**src/rtl/hamming_secded_rx.sv**
```systemverilog
// Receive side of the (16,11) extended Hamming link: deserializes frames,
// corrects single errors, flags double errors and keeps saturating stats.
module hamming_secded_rx #(
    parameter bit REQUIRE_SOF = 1'b1,
    parameter int CNT_W       = 8
) (
    input  logic             clk,
    input  logic             rst_n,
    input  logic             din,
    input  logic             din_valid,
    input  logic             sof,
    output logic [10:0]      data_out,
    output logic             data_valid,
    output logic             err_corrected,
    output logic             err_double,
    output logic [3:0]       syndrome,
    output logic [CNT_W-1:0] corr_count,
    output logic [CNT_W-1:0] dbl_count
);

    typedef enum logic {HUNT, COLLECT} state_t;

    state_t            state_q, state_d;
    logic [3:0]        pos_q, pos_d;
    logic [15:0]       shift_q, shift_d;
    logic              done_q, done_d;

    logic              dv_q;
    logic [10:0]       data_q;
    logic              corr_q, dbl_q;
    logic [3:0]        syn_q;
    logic [CNT_W-1:0]  ccnt_q, dcnt_q;

    logic [3:0]        syn_c;
    logic              par_c;
    logic [15:0]       fixed_c;
    logic [10:0]       data_c;
    logic              corr_c, dbl_c;

    // Framing: place each bit at its codeword position; sof always restarts.
    always_comb begin
        state_d = state_q;
        pos_d   = pos_q;
        shift_d = shift_q;
        done_d  = 1'b0;
        if (din_valid) begin
            if (sof) begin
                shift_d[0] = din;
                pos_d      = 4'd1;
                state_d    = COLLECT;
            end else if (state_q == COLLECT) begin
                shift_d[pos_q] = din;
                pos_d          = pos_q + 4'd1;
                done_d         = (pos_q == 4'd15);
            end
        end
    end

    // Decode the completed frame held in the shift register.
    always_comb begin
        syn_c = 4'd0;
        for (int i = 1; i < 16; i++) begin
            if (shift_q[i]) begin
                syn_c = syn_c ^ 4'(i);
            end
        end
        par_c   = ^shift_q;
        fixed_c = shift_q;
        if (syn_c != 4'd0 && par_c) begin
            fixed_c[syn_c] = ~shift_q[syn_c];
        end
        data_c = {fixed_c[15:9], fixed_c[7:5], fixed_c[3]};
        corr_c = par_c;
        dbl_c  = (syn_c != 4'd0) && !par_c;
    end

    // Framing state plus registered decode results and saturating counters.
    always_ff @(posedge clk) begin
        if (!rst_n) begin
            state_q <= REQUIRE_SOF ? HUNT : COLLECT;
            pos_q   <= 4'd0;
            shift_q <= 16'd0;
            done_q  <= 1'b0;
            dv_q    <= 1'b0;
            data_q  <= 11'd0;
            corr_q  <= 1'b0;
            dbl_q   <= 1'b0;
            syn_q   <= 4'd0;
            ccnt_q  <= '0;
            dcnt_q  <= '0;
        end else begin
            state_q <= state_d;
            pos_q   <= pos_d;
            shift_q <= shift_d;
            done_q  <= done_d;
            dv_q    <= done_q;
            if (done_q) begin
                data_q <= data_c;
                corr_q <= corr_c;
                dbl_q  <= dbl_c;
                syn_q  <= syn_c;
                if (corr_c && ccnt_q != '1) begin
                    ccnt_q <= ccnt_q + CNT_W'(1);
                end
                if (dbl_c && dcnt_q != '1) begin
                    dcnt_q <= dcnt_q + CNT_W'(1);
                end
            end
        end
    end

    assign data_out      = data_q;
    assign data_valid    = dv_q;
    assign err_corrected = corr_q;
    assign err_double    = dbl_q;
    assign syndrome      = syn_q;
    assign corr_count    = ccnt_q;
    assign dbl_count     = dcnt_q;

endmodule
```
**config.mk**
```make
export PLATFORM = asap7
export DESIGN_NAME = hamming_secded_rx
export DESIGN_NICKNAME = d
export VERILOG_FILES = /design/src/rtl/hamming_secded_rx.sv
export SDC_FILE = /design/constraint.sdc
export NUM_CORES = 1
export LEC_CHECK = 0
export ABC_AREA = 1
export BUFFER_PORTS_ARGS = -buffer_cell BUFx4_ASAP7_75t_R
export CORE_ASPECT_RATIO = 0.75
export CORE_MARGIN = 1
export CORE_UTILIZATION = 35
export CORNER = BC
export DETAILED_ROUTE_END_ITERATION = 10
export HOLD_SLACK_MARGIN = 12.0
export PLACE_DENSITY = 0.59
export SETUP_SLACK_MARGIN = 15.0
export SLEW_MARGIN = 5
export SYNTH_ARGS = -nofsm -noshare
export SYNTH_HDL_FRONTEND = slang
export SYNTH_SLANG_ARGS = --single-unit
```
**constraint.sdc**
```tcl
# times in ps, capacitances in fF
create_clock -name clk -period 285 [get_ports clk]
set_clock_uncertainty 20 [all_clocks]
set_input_delay 57 -clock clk [delete_from_list [all_inputs] [get_ports clk]]
set_output_delay 57 -clock clk [all_outputs]
set_load 1 [all_outputs]
```
; ---- Yosys cells after proc, flatten, opt, wreduce, memory -nomap -nowiden
; Index checks and enable logic that the tools add are counted.
[totals]
regBits = 56
word_cells = 85
[op_classes]
addsub = 3
order_cmp = 4
eq_ne = 3
muxes = 28
bitwise = 19
n_reduce_logical = 16
[op_table]
columns = cell, count
row1 = $mux 4, 10
row2 = $bwmux 16, 2
row3 = $add 8x1->8 const B, 2
row4 = $mux 16, 1
row5 = $ne 8x8->1 const B, 2
row6 = $reduce_xor 16->1, 1
row7 = $mux 3, 4
row8 = $not 2->2, 6
row9 = $not 3->3, 4
row10 = $lt 4x5->1 const B, 2
row11 = $demux 1 s4, 2
row12 = $ge 4x1->1 const B, 2
row13 = $reduce_and 2->1, 4
row14 = $logic_and 1x1->1, 6
row15 = $mux 1, 6
row16 = $not 1->1, 5
row17 = $add 4x1->4 const B, 1
row18 = $bmux 1 s4, 1
row19 = $eq 4x4->1 const B, 1
row20 = $mux 2, 2
row21 = $not 4->4, 1
row22 = $reduce_bool 4->1, 1
row23 = $reduce_or 4->1, 1
row24 = $not 1->1 const A, 3
row25 = other kinds (3), 3

; ---- Depth between registers and ports, before layout
; Gate-level depths: netlist of the first run.
[depth]
depth_word = 32
depth_mapped = 12
depth_no_buf = 11

; ---- Worst setup path after synthesis of the first run
; No wires, ideal clock.
[synth_timing]
path_kind = flip-flop to flip-flop
from = register shift_q[15]
to = register ccnt_q[5] (netlist: corr_count[5])
arrival_ps = 264.4
t_required_ps = 249.9
slack_ps = -14.6
stages_incl_launch_ff = 11
path_buffers = 0
synth_period_minus_slack_ps = 299.6
cell_sequence = DFFHQNx1 -> XOR2x1 -> XOR2x1 -> XOR2x2 -> XOR2x2 -> AOI211x1 -> NAND2x2 -> NOR2x2 -> AND3x2 -> INVx1 -> AOI21x1
[synth_between]
elab_chain_len = 3
[synth_rtl]
columns = item, line
row1 = from (decl), 25  ; logic [15:0] shift_q, shift_d;
row2 = from (signal assigned), 94  ; shift_q <= shift_d;
row3 = $reduce_xor 16->1, 67  ; par_c = ^shift_q;
row4 = $logic_and 1x1->1, 102  ; if (corr_c && ccnt_q != '1) begin
row5 = $reduce_and 2->1 (no source line), -
row6 = to (signal assigned), 103  ; ccnt_q <= ccnt_q + CNT_W'(1);
row7 = to (decl), 32  ; logic [CNT_W-1:0] ccnt_q, dcnt_q;
; No other way between the ends.
; A chain may end at the register's enable or synchronous reset.

; ---- Final worst setup path of the first run
[layout_timing]
from = register shift_q[3]
to = register data_q[10] (netlist: data_out[10])
[layout_between]
elab_chain_len = 25
[layout_rtl]
columns = item, line
row1 = $mux 2, 63  ; if (shift_q[i]) begin
row2 = $mux 3, 63
row3 = $not 2->2 (no source line) / $mux 3 (equally long branches), -
row4 = $mux 3 / $not 2->2 (equally long branches), -
row5 = $mux 3, 63
row6 = $not 3->3 (no source line), -
row7 = $mux 3, 63
row8 = $mux 4, 63
row9 = [9 not listed], -
row10 = $not 4->4 (no source line), -
row11 = $mux 4, 63
row12 = $lt 4x5->1 (not written as such) / $ge 4x1->1 (equally long branches), 70  ; fixed_c[syn_c] = ~shift_q[syn_c];
row13 = $logic_and 1x1->1 (not written as such), 70
row14 = $mux 1 (not written as such), 70
row15 = $demux 1 s4, 70
row16 = $bwmux 16, 70
row17 = $mux 16 *, 69  ; if (syn_c != 4'd0 && par_c) begin
row18 = to (signal assigned), 98  ; data_q <= data_c;
row19 = to (decl), 29  ; logic [10:0] data_q;
; Mark *: on every way between the ends. The rest lies on a longest branch, timed or not. The select of a mux whose other input is x is not followed.

==> results of run 1 <==
-- cells in the final DEF, fill, tap and decap left out, types with 2 or more instances in the layout --
cell type  instances
NOR2x1            29
BUFx4             43
NOR3x1            11
AND3x4             3
OA21x2             9
XOR2x2            19
BUFx3             46
AO21x1            21
AND3x1            22
NAND3x1            4
NAND2x2            3
INVx2              3
XOR2x1             6
AOI21x1            8
NOR2x2             4
OAI21x1           20
NAND2x1           48
DFFHQNx2           4
OA211x2           18
AO22x1             4
NAND3x2            2
BUFx6f            10
DFFHQNx1          52
INVx1             60
AND2x2            12
XNOR2x2            3
OR4x1              3
AO32x1             2
AOI211x1           2
OR5x1              9
INVx3              3
-- worst max-delay path: stages (launching register included) --
cell	delay (ps)
DFFHQNx2	54
XOR2x2	31
XOR2x2	31
NOR2x1	13
OAI21x1	19
NAND2x2	11
BUFx6f	17
NAND3x2	9
NAND3x1	10
OAI21x1	15
BUFx6f	19
NOR3x1	12
OAI21x1	10
-- what timing repair did --
action / 4_1_cts / 5_1_grt
resized for setup: 11 / 5
cloned: 2 / 0
setup endpoints to repair: 21 / 23
setup buffers: 10 / 0
pin swaps: 12 / 11
-- metal layers --
metal | vias to the layer above | share of wire
M7 | - | 0
M6 | 0 | 0
M5 | 0 | 0.021
M4 | 27 | 0.077
M3 | 150 | 0.43
M2 | 1944 | 0.47
M1 | 1500 | -
-- path summary, 6_finish.rpt --
| path | startpoint | end | slack (ps) |
|---|---|---|---|
| worst max-delay path | shift_q[3] | data_out[10] | 0.05 |
| worst min-delay path | sof | pos_q[1] | 14 |
| worst max register to register | shift_q[3] | data_out[10] | 0.05 |
| worst min register to register | corr_count[5] | corr_count[5] | 18 |
-- metrics by stage --
step | util | power (mW) | hold WS (ps)
after floorplan | - | 0.344 | 15.2
after global placement | 0.424 | 0.353 | 16.0
after detailed placement | 0.424 | 0.353 | 16.9
after CTS | 0.443 | 0.524 | 12.8
after global routing | 0.445 | 0.533 | 12.2
final | 0.445 | 0.522 | 13.8
-- sequential cells by signal, indices dropped and copies added (netlist names) --
signal / cells
err_corrected: 1
done_q: 1
data_out: 11
dbl_count: 8
corr_count: 8
shift_q: 16
state_q: 1
pos_q: 4
data_valid: 1
err_double: 1
syndrome: 4
-- final cells by class --
type,count,area [sq um]
timing repair buffer,94,9.36
sequential,56,16.4
clock inverter,1,0.117
multi-input combinational,271,30.9
inverter,66,3.02
fill,677,78.5
clock buffer,7,0.860
tap,76,2.22
-- report_power, final --
group	total (mW)	leakage, nW	internal (mW)	switching [mW]
combinational	0.0435	36.3	0.0179	0.0256
clock	0.180	0.794	0.0782	0.102
sequential	0.298	9.41	0.296	0.00197
-- cell families (layout without fill, tap and decap cells) --
logic type             count (synthesis)  count (layout)
XOR/XNOR                              29              29
AND/OR/NAND/NOR                      155             156
AO/OA/AOI/OAI                         86              86
flip-flops                            56              56
buffers and inverters                 79             168
==> run summary, run 1 <==
status: completed
Clk pin slew, worst setup/hold paths: 25 ps
initial drt markers: 66
Compound-Gate Fraction of Synth Area: 0.191
vias: 3621
element type at the critical path start: register
CP endpoint kind: register
num ports: 39
hold path depth: 3
Final Cycle Share: 1.00
grt total ovfl: 0
Power Density: 8300 nW/um^2
drc violations: 0
top-area cell type share of the netlist area: 0.325
Setup WS post-layout: 0.0452 ps
Placed Cells: 551
post-detail-place hpwl: 749 um
Slew Limit Headroom: 0.737
cell taking the most area after synthesis: DFFHQNx1
wire length of the first global-routing pass: 1.58 mm
fin cells: 571
Post-Syn Area: 50.2 sq um
Root Buffer: BUFx4
vias per inst: 6.34
Leakage: 46.5 nW
routed length on M4: 73 um
number of global-route vias before repair: 3261
Die Area: 196 sq um
CTS tree: built
Layout area overhead: 25.2%
setup TNS: 0 ps
fraction of layout cells with a size suffix above 1: 0.382
Final Hold Viols: 0
clock sinks: 56
CP Class: register to register
#FFs+latches synth: 56
CP arrival: 303 ps
simple-gate area share of the yosys netlist: 0.309
FF-to-FF path depth: 12
Synth top cells by count: INVx1, DFFHQNx1, NAND2x1
final worst path period need: 285 ps
count leader, synth: INVx1
M2 wire length: 444 um
ys async rst share: 0
worst skew pair latency: 46 ps
DR WL M3: 413 um
final instance area: 62.8 sq um
grt M2 use: 0.168
Synth Instances: 405
hold_buf cts: 0
xor/xnor share of the synthesized area: 0.0947
Worst Tran Pin Value: 84.1 ps
HP Class: primary input to register
DRT antenna net count: 0
Post-DP Area: 59.9 sq um
largest family of logic cells by synthesized area: simple AND/OR/NAND/NOR gates
PortBufs: 38
GR peak layer: M2
Max Cap Viol: 0
clock buffer depth: 2
M3 usage: 0.108
Synth Net Count: 410
DR pass1 iterations: 4
unrepaired setup endpoints after global routing: yes
Unique masters post-synth: 38
largest net degree at the start of global routing: 35
GRT Total Usage: 0.0622
top_reg_cell synth: DFFHQNx1
core area: 141 sq um
row cnt: 38
Seq/Total Area, Yosys: 0.325
adder-cell share of the synthesized area: 0
antenna diode count: 0
CTS Buf Count: 5
Wirelength per Cell: 1.67 um
Setup violations, final: 0
placer congestion estimate: 0.555
pre-CTS WS: -2.10 ps
GR Util M4: 0.0178
Yosys warning count: 1
worst vdd ir: 3.17 mV
height of the die: 12.4 um
top cells by area, synth: DFFHQNx1, NAND2x1, XOR2x2
Initial Utilization: 0.355
nets@finish: 499
CTS H-Tree Depth: 2
Syn Area/Cell: 0.124 sq um
Achievable Freq: 3.51 GHz
CP required: 303 ps
WL final: 951 um
Slew Viols, Final: 0
CP Max Fanout: 6
Die X: 15.8 um
No activity file was read; power rests on OpenSTA's default activity.
==> inputs of run 2 (changes only) <==
PLACE_DENSITY = 0.57   (was 0.59)
==> run 2 against run 1 <==
Compared with the run above: flip-flop and latch count did not move; register-to-register slack better by 4 ps; via count shrank 2.2%; count of clock-buffer cells in the layout is 1 lower; critical path depth decreased by 3; power increased by 5.4%; combinational power increased by 4%; largest power group unchanged; sequential power barely moved; sequential share of layout area shrank 0.16 points; worst setup slack improved by 4.0 ps; non-clock buffer count shrank 2.
==> run summary, run 2 (synthesized netlist as in run 1, its figures left out) <==
switching share of power: 0.251
commonest non-fill, non-tap cell in the layout: INVx1
CTS tree: built
logic gate share of total power: 0.082
height of the die: 12.4 um
clock buffer depth: 2
status: completed
nets@finish: 497
worst path bufs/invs: 2
DRT antenna net count: 0
clock sinks: 56
grt total ovfl: 0
wire length of the first global-routing pass: 1.58 mm
Crit path largest cell delay: 49 ps
Worst Hold Launch: corr_count[5]
crit-path cells: BUFx6f -> XOR2x2 -> XOR2x1 -> XOR2x2 -> XOR2x2 -> BUFx3 -> OR5x1 -> AO21x1 -> OAI21x1
CTS H-Tree Depth: 2
core area: 141 sq um
Int Power: 0.412 mW
Power Density: 8710 nW/um^2
post-detail-place hpwl: 768 um
CP Max Fanout: 8
final instance area: 63.1 sq um
Seq pwr share: 0.542
final worst path period need: 281 ps
placer congestion estimate: 0.553
filler instances: 718
Sw Pwr: 0.138 mW
Die X: 15.8 um
initial drt markers: 94
Post-DP Area: 59.3 sq um
CP arrival: 299 ps
number of global-route vias before repair: 3254
Worst Setup SP: shift_q[9]
element type at the critical path start: register
largest net degree at the start of global routing: 35
WL final: 960 um
DR pass1 iterations: 3
worst vdd ir: 3.32 mV
slowest CP cell: DFFHQNx1
CTS Buf Count: 5
Setup violations, final: 0
Clk pin slew, worst setup/hold paths: 25 ps
HP Class: register to register
Slew Limit Headroom: 0.734
Slew Viols, Final: 0
Die Area: 196 sq um
Leakage: 46.1 nW
GRT Total Usage: 0.0621
Max Cap Viol: 0
vias per inst: 6.22
register area: 16.4 sq um
CP required: 303 ps
Worst Tran Pin Value: 85.2 ps
fraction of layout cells with a size suffix above 1: 0.377
area of the multi-input gates: 31.0 sq um
drc violations: 0
delay-heaviest family, CP: XOR/XNOR gates
vias: 3540
PortBufs: 38
num ports: 39
Worst path most repeated cell: XOR2x2
worst skew pair latency: 47 ps
Final Cycle Share: 0.986
Reg with most FFs: shift_q
CP Class: register to register
Root Buffer: BUFx4
unrepaired setup endpoints after global routing: yes
Layout area overhead: 25.8%
Clk pwr share: 0.376
FF-to-FF Start: shift_q[9]
commonest cells after routing, fill and taps aside: INVx1, DFFHQNx1, NAND2x1, BUFx4, BUFx3
Achievable Freq: 3.56 GHz
max reg flops: 16
CP endpoint kind: register
Initial Utilization: 0.355
Final Total Pwr: 0.550 mW
Final Hold Viols: 0
Wirelength per Cell: 1.69 um
row cnt: 38
antenna diode count: 0
-- run 2: path summary, 6_finish.rpt --
check	cells after the start	slack [ps]	endpoint
setup / recovery	9	4	data_out[4]
hold / removal	1	17	corr_count[5]
setup reg to reg	9	4	data_out[4]
hold reg to reg	1	17	corr_count[5]
-- run 2: through the flow --
| step | setup TNS [ps] | utilization | hold WS [ps] | setup slack, ps | cells |
|---|---|---|---|---|---|
| after floorplan | -21.3 | - | 15.2 | -7.86 | 405 |
| after global placement | 0 | 0.420 | 16.1 | 2.72 | 545 |
| after detailed placement | -0.844 | 0.420 | 16.3 | -0.844 | 545 |
| after CTS | 0 | 0.441 | 17.1 | 4.86 | 564 |
| after global routing | -55.3 | 0.447 | 16.4 | -5.96 | 569 |
| final | 0 | 0.447 | 16.8 | 4.06 | 569 |
-- run 2: worst register-to-register path, stage delays in order (launching register included) --
cell      delay, ps
DFFHQNx1         49
BUFx6f           18
XOR2x2           25
XOR2x1           20
XOR2x2           32
XOR2x2           22
BUFx3            18
OR5x1            38
AO21x1           21
OAI21x1          10
-- run 2: final cells by class --
cell class | count | share of cell area
clock buffers | 6 | 0.0150
clock inverters | 2 | 0.00716
inverters | 66 | 0.0476
multi-input cells | 271 | 0.491
flip-flops and latches | 56 | 0.259
well taps | 76 | 0.0351
repair buffers | 92 | 0.145
-- run 2: what timing repair did --
action	4_1_cts	5_1_grt
setup buffers	8	4
setup endpoints to repair	22	25
pin swaps	12	13
hold endpoints to repair	1	0
gates cloned	2	1
hold buffers	1	0
gates resized for setup	12	7
-- run 2: layer usage --
metal | vias up | wire (um) | GRT usage
M7 | - | 0 | 0
M6 | 0 | 0 | 0
M5 | 2 | 21 | 0.0114
M4 | 28 | 63 | 0.0186
M3 | 117 | 405 | 0.108
M2 | 1895 | 469 | 0.166
M1 | 1498 | - | -
-- run 2: power by group through the flow --
| stage | Clock, mW | Sequential [mW] | Combinational (mW) |
|---|---|---|---|
| final | 0.206 | 0.298 | 0.0451 |
| after global placement | 0 | 0.310 | 0.0423 |
| after global routing | 0.218 | 0.298 | 0.0471 |
| after floorplan | 0 | 0.310 | 0.0338 |
| after detailed placement | 0 | 0.310 | 0.0426 |
| after CTS | 0.209 | 0.298 | 0.0433 |
==> inputs of run 3 (changes only) <==
ABC_AREA = not set   (was 1)
BUFFER_PORTS_ARGS = not set   (was -buffer_cell BUFx4_ASAP7_75t_R)
DONT_BUFFER_PORTS = 1   (was not set)
PLACE_DENSITY = 0.54   (was 0.57)
SETUP_SLACK_MARGIN = 5.0   (was 15.0)
==> run 3 against run 2 <==
Compared with the run above: clock power fell by 3%; global-route usage hardly changed; via count fell by 8.8%; combinational power decreased by 35%; sequential share of layout area up 3.1 points; synthesized cell count decreased by 12%; design area fell by 10%; final cell count decreased by 12%; critical endpoint is now dbl_count[6]; largest power group unchanged.
==> run summary, run 3 <==
Die Area: 186 sq um
Initial Utilization: 0.354
CTS tree: built
Seq pwr share: 0.564
Synth Instances: 357
Setup violations, final: 0
reg-to-reg slack, setup: 6 ps
count leader, synth: DFFHQNx1
placer congestion estimate: 0.546
commonest non-fill, non-tap cell in the layout: BUFx3
Root Buffer: BUFx4
Post-DP Area: 52.0 sq um
height of the die: 12.1 um
num ports: 39
final instance area: 56.5 sq um
Seq/Total Area, Yosys: 0.345
Clk pin slew, worst setup/hold paths: 24 ps
CP required: 303 ps
Final Hold Viols: 0
clock buffer depth: 2
DRT antenna net count: 0
setup TNS: 0 ps
post-detail-place hpwl: 712 um
number of global-route vias before repair: 3000
Slew Limit Headroom: 0.713
DR pass1 iterations: 3
drc violations: 0
Syn Area/Cell: 0.133 sq um
slowest CP cell: DFFHQNx2
commonest cells after routing, fill and taps aside: BUFx3, DFFHQNx1, INVx1, OR3x1, AND3x1
top cells by area, synth: DFFHQNx1, OR3x1, XNOR2x2
cell taking the most area after synthesis: DFFHQNx1
Power Density: 9300 nW/um^2
Worst Tran Pin Value: 91.7 ps
CP endpoint kind: register
Max Cap Viol: 0
core area: 134 sq um
Synth Net Count: 362
worst vdd ir: 3.18 mV
final worst path period need: 279 ps
Worst Hold Launch: rst_n
hold endpoint: syndrome[1]
area of the multi-input gates: 28.2 sq um
unrepaired setup endpoints after global routing: yes
Final Util: 0.423
Worst Setup SP: shift_q[9]
FF-to-FF path depth: 8
top_reg_cell synth: DFFHQNx1
max reg flops: 16
vias per inst: 6.48
wire length of the first global-routing pass: 1.50 mm
row cnt: 37
fraction of layout cells with a size suffix above 1: 0.429
largest net degree at the start of global routing: 30
Wirelength per Cell: 1.89 um
register area: 16.4 sq um
GRT Total Usage: 0.0619
Sw Pwr: 0.123 mW
CTS Buf Count: 5
Int Power: 0.403 mW
Leakage: 42.4 nW
element type at the critical path start: register
top-area cell type share of the netlist area: 0.345
CP Class: register to register
Synth top cells by count: DFFHQNx1, INVx1, OR3x1
Layout area overhead: 19.4%
Slew Viols, Final: 0
Clk pwr share: 0.380
antenna diode count: 0
FF-to-FF Start: shift_q[9]
initial drt markers: 60
hold path depth: 2
vias: 3227
worst skew pair latency: 47 ps
CTS H-Tree Depth: 2
grt total ovfl: 0
Yosys warning count: 1
CP Max Fanout: 4
nets@finish: 428
Crit path largest cell delay: 52 ps
PortBufs: 0
HP Class: primary input to register
Achievable Freq: 3.59 GHz
clock sinks: 56
Reg with most FFs: shift_q
Die X: 15.4 um
Unique masters post-synth: 33
logic gate share of total power: 0.056
ys async rst share: 0
delay-heaviest family, CP: XOR/XNOR gates
Worst R2R End: dbl_count[6]
switching share of power: 0.233
Final Cycle Share: 0.978
WL final: 941 um
worst path bufs/invs: 0
filler instances: 659
status: completed
#FFs+latches synth: 56
CP arrival: 297 ps
Post-Syn Area: 47.4 sq um
crit-path cells: XOR2x2 -> XNOR2x2 -> XNOR2x2 -> OA211x2 -> OR3x2 -> OR3x2 -> XNOR2x1 -> AND2x4
[run 3: cell count changes in the layout (fill, tap and decap cells not counted), moves of 15 or more]
cell	change
BUFx3	+23
OR3x1	+32
INVx1	-17
NAND2x1	-30
NOR2x1	-22
AO21x1	-15
BUFx4	-38
[run 3: per-layer routing]
layer | GRT usage | wire length (um)
M7 | 0 | 0
M6 | 0 | 0
M5 | 0.0119 | 16
M4 | 0.0189 | 70
M3 | 0.111 | 407
M2 | 0.162 | 446
[run 3: kinds of logic (layout without fill, tap and decap cells)]
| family | count (synthesis) | count (layout) | share of synthesized area |
|---|---|---|---|
| buffers and inverters | 63 | 128 | 0.0766 |
| AO/OA/AOI/OAI | 67 | 68 | 0.172 |
| XOR/XNOR | 38 | 39 | 0.133 |
| flip-flops | 56 | 56 | 0.345 |
| adder cells (fa/ha/maj) | 1 | 1 | 0.00277 |
| AND/OR/NAND/NOR | 132 | 132 | 0.271 |
[run 3: how the worst max path moves through the flow]
stage                               to  slack, ps  cells after the start
after detailed placement  dbl_count[6]         -8                      8
final                     dbl_count[6]          6                      8
after CTS                 dbl_count[4]          5                      9
after floorplan           dbl_count[6]         -7                      8
after global routing      dbl_count[4]       -0.7                      9
after global placement    dbl_count[6]         -3                      8
[run 3: area by class of cell]
| class | count | area share |
|---|---|---|
| well taps | 74 | 0.0382 |
| multi-input cells | 240 | 0.498 |
| repair buffers | 76 | 0.119 |
| clock buffers | 6 | 0.0168 |
| inverters | 44 | 0.0340 |
| flip-flops and latches | 56 | 0.291 |
| clock inverters | 2 | 0.00335 |
[run 3: per-stage QoR]
step | total power [mW] | setup slack, ps | hold WS (ps) | std cells
after global routing | 0.539 | -0.721 | 14.9 | 498
after detailed placement | 0.328 | -8.22 | 19.2 | 458
after CTS | 0.528 | 5.38 | 14.9 | 490
final | 0.526 | 6.36 | 16.1 | 498
after floorplan | 0.329 | -6.86 | 17.7 | 357
after global placement | 0.328 | -2.93 | 19.0 | 458
[run 3: power groups by stage]
stage / registers, mW / logic [mW] / clock network [mW]
global route: 0.297 / 0.0308 / 0.212
detailed placement: 0.309 / 0.0192 / 0
global placement: 0.309 / 0.0192 / 0
finish: 0.297 / 0.0294 / 0.200
CTS: 0.297 / 0.0281 / 0.203
floorplan: 0.309 / 0.0200 / 0
[run 3: what timing repair did]
item	in CTS	in global routing
gates cloned	2	0
hold buffers	7	0
gates resized for setup	5	9
setup buffers	15	8
pin swaps	10	11
setup endpoints to repair	17	19
endpoints found under the hold margin	38	0
